## src/rtl/div_pkg.sv

```systemverilog
// Shared constants for the restoring-division sequencer: ALU select codes and FSM state encoding.
package div_pkg;

  localparam logic [4:0] ALU_PASS = 5'b00000;
  localparam logic [4:0] ALU_SUB  = 5'b00101;
  localparam logic [4:0] ALU_SHL  = 5'b10100;

  typedef enum logic [1:0] {
    IDLE  = 2'd0,
    SHIFT = 2'd1,
    SUB   = 2'd2,
    DONE  = 2'd3
  } state_t;

endpackage

```

## src/rtl/div_sign_fix.sv

```systemverilog
// Combinational operand magnitude conversion and result sign restoration for signed division.
// Only instantiated by div_sequencer when SIGNED_DIV_EN is defined.
module div_sign_fix #(
  parameter int BITS = 32
) (
  input  logic                   signed_op,
  input  logic signed [BITS-1:0] dividend,
  input  logic signed [BITS-1:0] divisor,
  output logic        [BITS-1:0] dividend_mag,
  output logic        [BITS-1:0] divisor_mag,
  output logic                   neg_q,
  output logic                   neg_r,
  input  logic                   fix_neg_q,
  input  logic                   fix_neg_r,
  input  logic        [BITS-1:0] quotient_mag,
  input  logic        [BITS-1:0] remainder_mag,
  output logic        [BITS-1:0] quotient_fix,
  output logic        [BITS-1:0] remainder_fix
);

  logic dividend_neg;
  logic divisor_neg;

  assign dividend_neg = signed_op & dividend[BITS-1];
  assign divisor_neg  = signed_op & divisor[BITS-1];

  // The most negative value negates to itself, which is its correct unsigned magnitude.
  assign dividend_mag = dividend_neg ? BITS'(-dividend) : BITS'(dividend);
  assign divisor_mag  = divisor_neg  ? BITS'(-divisor)  : BITS'(divisor);

  assign neg_q = dividend_neg ^ divisor_neg;
  assign neg_r = dividend_neg;

  assign quotient_fix  = fix_neg_q ? BITS'(-quotient_mag)  : quotient_mag;
  assign remainder_fix = fix_neg_r ? BITS'(-remainder_mag) : remainder_mag;

endmodule

```

## src/rtl/div_sequencer.sv

```systemverilog
// Multi-cycle restoring-division controller driving an external ALU (shift step, then subtract step per bit).
// Optional signed division is built in when the macro SIGNED_DIV_EN is defined.
module div_sequencer
  import div_pkg::*;
#(
  parameter int BITS = 32
) (
  input  logic            clk,
  input  logic            rst_n,
  input  logic            start,
  input  logic            signed_op,
  input  logic [BITS-1:0] dividend,
  input  logic [BITS-1:0] divisor,
  output logic            busy,
  output logic            out_valid,
  input  logic            out_ready,
  output logic [BITS-1:0] quotient,
  output logic [BITS-1:0] remainder,
  output logic            dbz,
  output logic            seq_err,
  output logic [4:0]      alu_select,
  output logic [BITS-1:0] alu_a,
  output logic [BITS-1:0] alu_b,
  input  logic [BITS-1:0] alu_out,
  input  logic            alu_cout,
  input  logic            alu_shift,
  input  logic            alu_lr
);

  localparam int CW = $clog2(BITS + 1);

  state_t            state;
  state_t            state_nxt;
  logic [BITS-1:0]   d_reg;
  logic [2*BITS-1:0] rq;
  logic [CW-1:0]     cnt;

  logic [BITS-1:0]   r_cur;
  logic [BITS-1:0]   r_nxt;
  logic [BITS-1:0]   q_nxt;
  logic [BITS-1:0]   q_final;
  logic [BITS-1:0]   r_final;
  logic [BITS-1:0]   dividend_mag;
  logic [BITS-1:0]   divisor_mag;
  logic              accept;
  logic              last_step;

  assign r_cur     = rq[2*BITS-1:BITS];
  assign accept    = (state == IDLE) && start;
  assign last_step = (state == SUB) && (cnt == CW'(BITS - 1));

  // Result of the current subtract step: restore on borrow, otherwise take the difference.
  assign r_nxt = alu_cout ? alu_out : r_cur;
  assign q_nxt = {rq[BITS-1:1], alu_cout};

`ifdef SIGNED_DIV_EN
  logic neg_q_in;
  logic neg_r_in;
  logic neg_q_reg;
  logic neg_r_reg;

  div_sign_fix #(
    .BITS(BITS)
  ) u_sign_fix (
    .signed_op     (signed_op),
    .dividend      (dividend),
    .divisor       (divisor),
    .dividend_mag  (dividend_mag),
    .divisor_mag   (divisor_mag),
    .neg_q         (neg_q_in),
    .neg_r         (neg_r_in),
    .fix_neg_q     (neg_q_reg),
    .fix_neg_r     (neg_r_reg),
    .quotient_mag  (q_nxt),
    .remainder_mag (r_nxt),
    .quotient_fix  (q_final),
    .remainder_fix (r_final)
  );

  always_ff @(posedge clk or negedge rst_n) begin
    if (!rst_n) begin
      neg_q_reg <= 1'b0;
      neg_r_reg <= 1'b0;
    end else if (accept) begin
      neg_q_reg <= neg_q_in;
      neg_r_reg <= neg_r_in;
    end
  end
`else
  logic unused_signed_op;

  assign unused_signed_op = signed_op;
  assign dividend_mag     = dividend;
  assign divisor_mag      = divisor;
  assign q_final          = q_nxt;
  assign r_final          = r_nxt;
`endif

  always_ff @(posedge clk or negedge rst_n) begin
    if (!rst_n) begin
      state <= IDLE;
    end else begin
      state <= state_nxt;
    end
  end

  always_comb begin
    state_nxt  = state;
    alu_select = ALU_PASS;
    alu_a      = '0;
    alu_b      = '0;
    case (state)
      IDLE: begin
        if (start) begin
          state_nxt = (divisor == '0) ? DONE : SHIFT;
        end
      end
      SHIFT: begin
        alu_select = ALU_SHL;
        alu_a      = r_cur;
        state_nxt  = SUB;
      end
      SUB: begin
        alu_select = ALU_SUB;
        alu_a      = r_cur;
        alu_b      = d_reg;
        state_nxt  = last_step ? DONE : SHIFT;
      end
      DONE: begin
        if (out_ready) begin
          state_nxt = IDLE;
        end
      end
      default: state_nxt = IDLE;
    endcase
  end

  // Working {R,Q} register and divisor; only meaningful between accept and DONE.
  always_ff @(posedge clk) begin
    if (accept) begin
      d_reg <= divisor_mag;
      rq    <= {{BITS{1'b0}}, dividend_mag};
    end else if (state == SHIFT) begin
      rq <= rq << 1;
    end else if (state == SUB) begin
      rq <= {r_nxt, q_nxt};
    end
  end

  always_ff @(posedge clk or negedge rst_n) begin
    if (!rst_n) begin
      busy      <= 1'b0;
      out_valid <= 1'b0;
      dbz       <= 1'b0;
      seq_err   <= 1'b0;
      cnt       <= '0;
      quotient  <= '0;
      remainder <= '0;
    end else begin
      if ((state == SHIFT) && !(alu_shift && alu_lr)) begin
        seq_err <= 1'b1;
      end
      case (state)
        IDLE: begin
          if (start) begin
            busy <= 1'b1;
            cnt  <= '0;
            dbz  <= (divisor == '0);
            if (divisor == '0) begin
              out_valid <= 1'b1;
              quotient  <= '1;
              remainder <= dividend;
            end
          end
        end
        SUB: begin
          cnt <= cnt + 1'b1;
          if (last_step) begin
            out_valid <= 1'b1;
            quotient  <= q_final;
            remainder <= r_final;
          end
        end
        DONE: begin
          if (out_ready) begin
            out_valid <= 1'b0;
            busy      <= 1'b0;
          end
        end
        default: ;
      endcase
    end
  end

endmodule
```

## config.mk

```make
export PLATFORM = ihp-sg13g2
export DESIGN_NAME = div_sequencer
export DESIGN_NICKNAME = d
export VERILOG_FILES = /design/src/rtl/div_pkg.sv /design/src/rtl/div_sign_fix.sv /design/src/rtl/div_sequencer.sv
export SDC_FILE = /design/constraint.sdc
export NUM_CORES = 1
export LEC_CHECK = 0
export ABC_AREA = 1
export BUFFER_PORTS_ARGS = -buffer_cell sg13g2_buf_2
export CORE_AREA = 25 25 224 227
export CTS_BUF_LIST = sg13g2_buf_16
export DETAILED_ROUTE_END_ITERATION = 12
export DIE_AREA = 0 0 249 252
export SLEW_MARGIN = 20
export SYNTH_ARGS = -nofsm -noshare
export SYNTH_HDL_FRONTEND = slang
export SYNTH_SLANG_ARGS = --single-unit
```

## constraint.sdc

```tcl
create_clock -name clk -period 2.55 [get_ports clk]
set_input_delay 0.1275 -clock clk [delete_from_list [all_inputs] [get_ports clk]]
set_output_delay 0.1275 -clock clk [all_outputs]
set_load 0.01 [all_outputs]
```

==> results of run 1 <==
==> through the flow <==
step	total power, mW	instances	utilization [%]	hold slack, ns	area, um2
2_1_floorplan	8.51	1095	-	0.209	16300
3_3_place_gp	9.89	1367	46.4	0.256	18400
3_5_place_dp	9.98	1367	46.4	0.261	18400
4_1_cts	13.9	1429	52.2	0.00644	20700
5_1_grt	14.6	1429	52.2	0.0143	20700
6_report	13.8	1429	52.2	0.0218	20700
==> cell families after synthesis <==
kind of cell	after synthesis	synth area share, %
multiplexers	30	3.50
other	2	0.0932
AND/OR/NAND/NOR	367	18.5
flip-flops	172	54.1
AO/OA/AOI/OAI	237	14.6
buffers and inverters	191	9.13
==> synth_stat cells, types with 9 or more instances <==
cell type and number:
a22oi_1 63, buf_1 38, dfrbpq_1 172, o21ai_1 108
inv_1 116, buf_8 9, a21oi_1 62, nor2_1 68
mux2_1 30, buf_4 9, nand2_1 184, buf_2 19
nor2b_1 35, nand3_1 71
==> layer usage <==
layer,share of wire [%],vias to the layer above
Metal5,0,-
Metal4,2.9,0
Metal3,47,148
Metal2,50,3457
Metal1,-,4161
==> final timing paths <==
check / from / to / cells after the start
worst max register to register: state[1] / quotient[17] / 7
worst max-delay path: divisor[23] / quotient[17] / 14
min in group asynchronous: rst_n / quotient[10] / 1
worst min register to register: cnt[5] / cnt[5] / 1
max in group asynchronous: rst_n / remainder[24] / 3
worst min-delay path: start / cnt[1] / 2
==> layout make-up <==
class,instances,area (um2)
timing repair buffer,348,2960
fill,2348,19000
multi-input combinational,634,5710
sequential,172,8430
tie,98,711
clock inverter,12,65.3
inverter,116,631
clock buffer,49,2220
==> power by group through the flow <==
stage	logic (mW)	registers [mW]	clock network, mW
3_5_place_dp	4.10	5.88	0
2_1_floorplan	2.65	5.86	0
4_1_cts	4.13	5.86	3.88
5_1_grt	4.60	5.95	4.01
3_3_place_gp	4.04	5.85	0
6_report	4.06	5.85	3.84
==> critical path, cell delays in order <==
cell and delay [ns]:
dlygate4sd3_1 0.38, buf_2 0.09, nor2_1 0.06, nand2_1 0.05, nor2_1 0.10, inv_1 0.05
nor2_1 0.06, nand2_1 0.10, nand2_2 0.06, nand3_1 0.40, buf_1 0.26, buf_1 0.18
nand2_1 0.06, nand2_1 0.04
==> out/results.tsv, run 1 <==
metric	value	unit
status	finished, violations left	
violations	fanout limit	
ios	241	
drtIter0Drc	413	
worst_skew_pair.late_latency	0.29	ns
min_path_type	in2reg	
rows	53	
syn_avg_cell_area	15.6	um2
clockBufferDepth	3	
crit_path_max_fanout	8	
final_cell_mix	237 x buf_2, 184 x nand2_1, 172 x dfrbpq_1	
grt_busiest_layer	Metal2	
min_period_over_period	72.7	%
pwr_density_cell	663	nW/um2
power.switching	3.90	mW
numCtsBuffers	49	
path_class	in2reg	
drv_fanout	1	
p_clk_share	27.9	%
yosysSeqAreaShare	54.1	%
layout_commonest_cell	buf_2	
crit_arrival	2.03	ns
p_seq_share	42.5	%
finalWirelength	40.7	mm
area_delta_synth_final	33.1	%
track_usage	8.53	%
cp_data_required_time	2.73	ns
worst_setup_path_start_kind	input port	
h-tree-depth	5	
first_global_vias	8351	
drv.max_cap_violation_count	0	
netlist.top_cell.by_area	dfrbpq_1	
swShare	28.4	%
layout_setup_ws	0.696	ns
die_w	249	um
antenna_left	0	
slew_violations	0	
largest_register_ffs	64	
reg2reg_slack	0.80	ns
drt-wirelength-per-cell	28.5	um
grt_overflow	0	
portBuffers	237	
synth_area_leaders	dfrbpq_1 54%, nand2_1 8.6%, o21ai_1 6.3%	
dp_hpwl	33.7	mm
finalClockSkew	0.0164	ns
leakage	1310	nW
critPathCaptureType	register	
cts_hold_buf	1	
p_int	9.85	mW
die_h	252	um
cts.sinks	172	
synth_cell_types	24	
worst_pin_slew	0.484	ns
grt_pass1_wl	60.7	mm
dr.pass1.iters	5	
drc	0	
metal4_length	1.19	mm
fmax	0.539	GHz
route.metal3.wl	19.2	mm
cts_setup_buffers	0	
finalCriticalPeriod	1.85	ns
diodes	0	
start_util	39.2	%
syn_inst	999	
use_metal4	0.156	%
ys_warn_count	1	
setup_viol_count_final	0	
synth_area	15600	um2
ir_drop	0.00866	V
gp_congestion	0.604	
nets	1523	
nWellTaps	0	
cts_tree	built	
synth-seq-cells	172	
die_area	62700	um2
grt_max_degree	17	
yosys.area.top_type_share	54.1	%
place_ws	0.722	ns
clkTransAtPathRegs	0.02	ns
via_count	7766	
synth_top_flop_cell	dfrbpq_1	
avgViaCountPerCell	5.43	
tns	0	ns
top_register	rq	
grtUsagemetal2	20.2	%
cts_resized	0	
root_buffer	buf_16	
slew-limit-headroom	80.7	%
grt_use_metal3	14.3	%
core_area	39700	um2
drive_gt1_share	20.4	%
metal2Wirelength	20.3	mm
power_frac_comb	29.6	%
rsz0062_at_grt	no	
grt_antenna_before_repair	0	
hold_viol	0	
Power figures use the tool's default switching activity.
==> run 2: changes to the inputs <==
--- a/config.mk
+++ b/config.mk
@@ -5,12 +5,12 @@
 export SDC_FILE = /design/constraint.sdc
 export NUM_CORES = 1
 export LEC_CHECK = 0
-export ABC_AREA = 1
+export ABC_AREA = 0
 export BUFFER_PORTS_ARGS = -buffer_cell sg13g2_buf_2
-export CORE_AREA = 25 25 224 227
+export CORE_AREA = 25 25 223 226
 export CTS_BUF_LIST = sg13g2_buf_16
 export DETAILED_ROUTE_END_ITERATION = 12
-export DIE_AREA = 0 0 249 252
+export DIE_AREA = 0 0 248 251
 export SLEW_MARGIN = 20
 export SYNTH_ARGS = -nofsm -noshare
 export SYNTH_HDL_FRONTEND = slang
==> constraint.sdc (replaced) <==
create_clock -name clk -period 1.9 [get_ports clk]
set_input_delay 0.095 -clock clk [delete_from_list [all_inputs] [get_ports clk]]
set_output_delay 0.095 -clock clk [all_outputs]
set_load 0.01 [all_outputs]
==> run 2 against run 1 <==
Compared with the run above: highest routed layer unchanged; the flow still finishes with violations (fanout limit); worst hold slack got worse by 0.0052 ns; largest cell class unchanged; largest power group unchanged; first-iteration DRC count grew 5.6%; combinational power is 15% lower; clock power up 35%; global-route usage barely moved; area after synthesis is 1.2% lower; sequential share of layout area fell by 0.98 points; clock skew decreased by 0.0085 ns; setup slack got worse by 0.40 ns; total power up 13%.
==> out/results.tsv, run 2 <==
metric	value	unit	change
root_buffer	buf_16		unchanged
worst_setup_path_start_kind	register		was input port
status	finished, violations left		unchanged
swShare	24.9	%	was 28.4%
synth_area	15400	um2	was 15600 um2
violations	fanout limit		unchanged
crit_arrival	1.51	ns	was 2.03 ns
min_period_over_period	84.5	%	
drc	0		unchanged
clkTransAtPathRegs	0.02	ns	about the same
startpoint	state[1]		was divisor[23]
top_register	rq		unchanged
syn_inst	905		was 999
synth_area_leaders	dfrbpq_1 55%, a22oi_1 7.1%, nor2_1 5.8%		was dfrbpq_1 54%, nand2_1 8.6%, o21ai_1 6.3%
grt_max_degree	17		unchanged
hold_viol	0		unchanged
final_cell_mix	244 x buf_2, 172 x dfrbpq_1, 122 x nor2_1		was 237 x buf_2, 184 x nand2_1, 172 x dfrbpq_1
crit_path_max_fanout	8		unchanged
avgViaCountPerCell	5.71		was 5.43
grt_overflow	0		unchanged
r2r_cells	7		unchanged
cts_hold_buf	36		was 1
power_frac_comb	22.2	%	was 29.6%
gp_congestion	0.532		was 0.604
crit_path_end	alu_b[21]		was quotient[17]
worst_skew_pair.late_latency	0.29	ns	about the same
cp_data_required_time	1.80	ns	was 2.73 ns
crit-reg2reg-launch	cnt[0]		was state[1]
first_global_vias	8118		was 8351
min_path_type	in2reg		unchanged
grt_pass1_wl	59.4	mm	was 60.7 mm
synth_top_flop_cell	dfrbpq_1		unchanged
p_seq_share	44.5	%	was 42.5%
area_delta_synth_final	38.1	%	was 33.1%
finalClockSkew	0.00787	ns	was 0.0164 ns
dr.pass1.iters	5		unchanged
yosysSeqAreaShare	54.8	%	was 54.1%
h-tree-depth	5		unchanged
synth.top_cells.by_count	172 x dfrbpq_1, 122 x nor2_1, 101 x a22oi_1		was 184 x nand2_1, 172 x dfrbpq_1, 116 x inv_1
setup_viol_count_final	0		unchanged
syn_avg_cell_area	17.0	um2	was 15.6 um2
cts.sinks	172		unchanged
antenna_left	0		unchanged
core_area	38800	um2	was 39700 um2
nets	1474		was 1523
critPathCaptureType	output pin		was register
dp_hpwl	33.4	mm	was 33.7 mm
layout_commonest_cell	buf_2		unchanged
die_area	62200	um2	was 62700 um2
drive_gt1_share	21.8	%	was 20.4%
drv_fanout	1		unchanged
ys_warn_count	1		unchanged
die_h	251	um	was 252 um
drtIter0Drc	436		was 413
diodes	0		unchanged
rsz0062_at_grt	no		unchanged
whs	0.0166	ns	was 0.0218 ns
pwr_density_cell	732	nW/um2	was 663 nW/um2
largest_register_ffs	64		unchanged
drv.max_cap_violation_count	0		unchanged
ios	241		unchanged
synth.most_common_cell	dfrbpq_1		was nand2_1
path_class	reg2out		was in2reg
finalWirelength	41.0	mm	was 40.7 mm
cts_resized	0		unchanged
slew_violations	0		unchanged
p_clk_share	33.2	%	was 27.9%
synth-seq-cells	172		unchanged
grt_antenna_before_repair	0		unchanged
nWellTaps	0		unchanged
reg2reg_slack	0.31	ns	was 0.80 ns
die_w	248	um	was 249 um
synth_cell_types	30		was 24
drt-wirelength-per-cell	29.7	um	was 28.5 um
leakage	1250	nW	was 1310 nW
clockBufferDepth	3		unchanged
yosys.area.top_type_share	54.8	%	was 54.1%
p_int	11.7	mW	was 9.85 mW
ir_drop	0.0154	V	was 0.00866 V
via_count	7883		was 7766
worst_pin_slew	0.399	ns	was 0.484 ns
fmax	0.623	GHz	
start_util	39.7	%	was 39.2%
power.switching	3.87	mW	was 3.90 mW
reg2reg_to	remainder[28]		was quotient[17]
portBuffers	237		unchanged
tns	0	ns	unchanged
track_usage	8.57	%	was 8.53%
cts_tree	built		unchanged
rows	52		was 53
numCtsBuffers	49		unchanged
netlist.top_cell.by_area	dfrbpq_1		unchanged
finalCriticalPeriod	1.60	ns	
slew-limit-headroom	84.1	%	was 80.7%
cts_setup_buffers	0		unchanged
[run 2: worst min path at each step]
stage / slack, ns / end / start / cells past startpoint
after global routing: 0.00002 / d_reg[18] / divisor[18] / 2
after floorplan: 0.18 / out_valid / out_ready / 1
after detailed placement: 0.27 / out_valid / out_ready / 2
after CTS: 0.0003 / rq[18] / dividend[18] / 3
after global placement: 0.26 / out_valid / out_ready / 2
final: 0.02 / d_reg[18] / divisor[18] / 2
[run 2: area by class of cell]
cell class                      instances  area, um2
Fill cell                            2166      17500
Sequential cell                       172       8430
Multi-Input combinational cell        576       5700
Timing Repair Buffer                  402       3730
Clock buffer                           49       2220
Tie cell                               98        711
Inverter                               71        386
Clock inverter                         12       65.3
[run 2: kinds of logic after synthesis]
group           count (synthesis)  share of synthesized area, %
mux                            37                          4.36
compound gates                245                          17.0
other cells                     2                        0.0944
buf+inv                       155                          8.08
flops                         172                          54.8
simple gates                  294                          15.7
[run 2: metal layers]
metal | global-route usage (%) | part of all wire (%) | routed length [um]
Metal2 | 21.0 | 52 | 21300
Metal3 | 13.8 | 45 | 18400
Metal4 | 0.274 | 3.1 | 1270
Metal5 | 0 | 0 | 0
[run 2: per-stage QoR]
| stage | util (%) | area, um2 | worst slack (ns) | power, mW | cells |
|---|---|---|---|---|---|
| final | 54.8 | 21200 | 0.295 | 15.6 | 1380 |
| after global routing | 54.8 | 21200 | 0.134 | 16.2 | 1380 |
| after CTS | 54.7 | 21200 | 0.233 | 15.6 | 1378 |
| after detailed placement | 47.3 | 18300 | 0.333 | 10.4 | 1281 |
| after global placement | 47.3 | 18300 | 0.369 | 10.3 | 1281 |
| after floorplan | - | 16100 | 0.780 | 8.91 | 1001 |
[run 2: worst max-delay path, cell delays in order (launching register included)]
cell and delay, ns:
dfrbpq_1 0.25, nor2b_1 0.20, buf_2 0.18, buf_1 0.19, buf_1 0.19, and2_1 0.13, buf_2 0.09
[run 2: power groups by stage]
| stage | registers, mW | clock network, mW | logic [mW] |
|---|---|---|---|
| after floorplan | 6.81 | 0 | 2.10 |
| after global placement | 6.94 | 0 | 3.36 |
| after detailed placement | 6.96 | 0 | 3.41 |
| after CTS | 6.94 | 5.20 | 3.48 |
| after global routing | 7.04 | 5.35 | 3.84 |
| final | 6.93 | 5.17 | 3.46 |
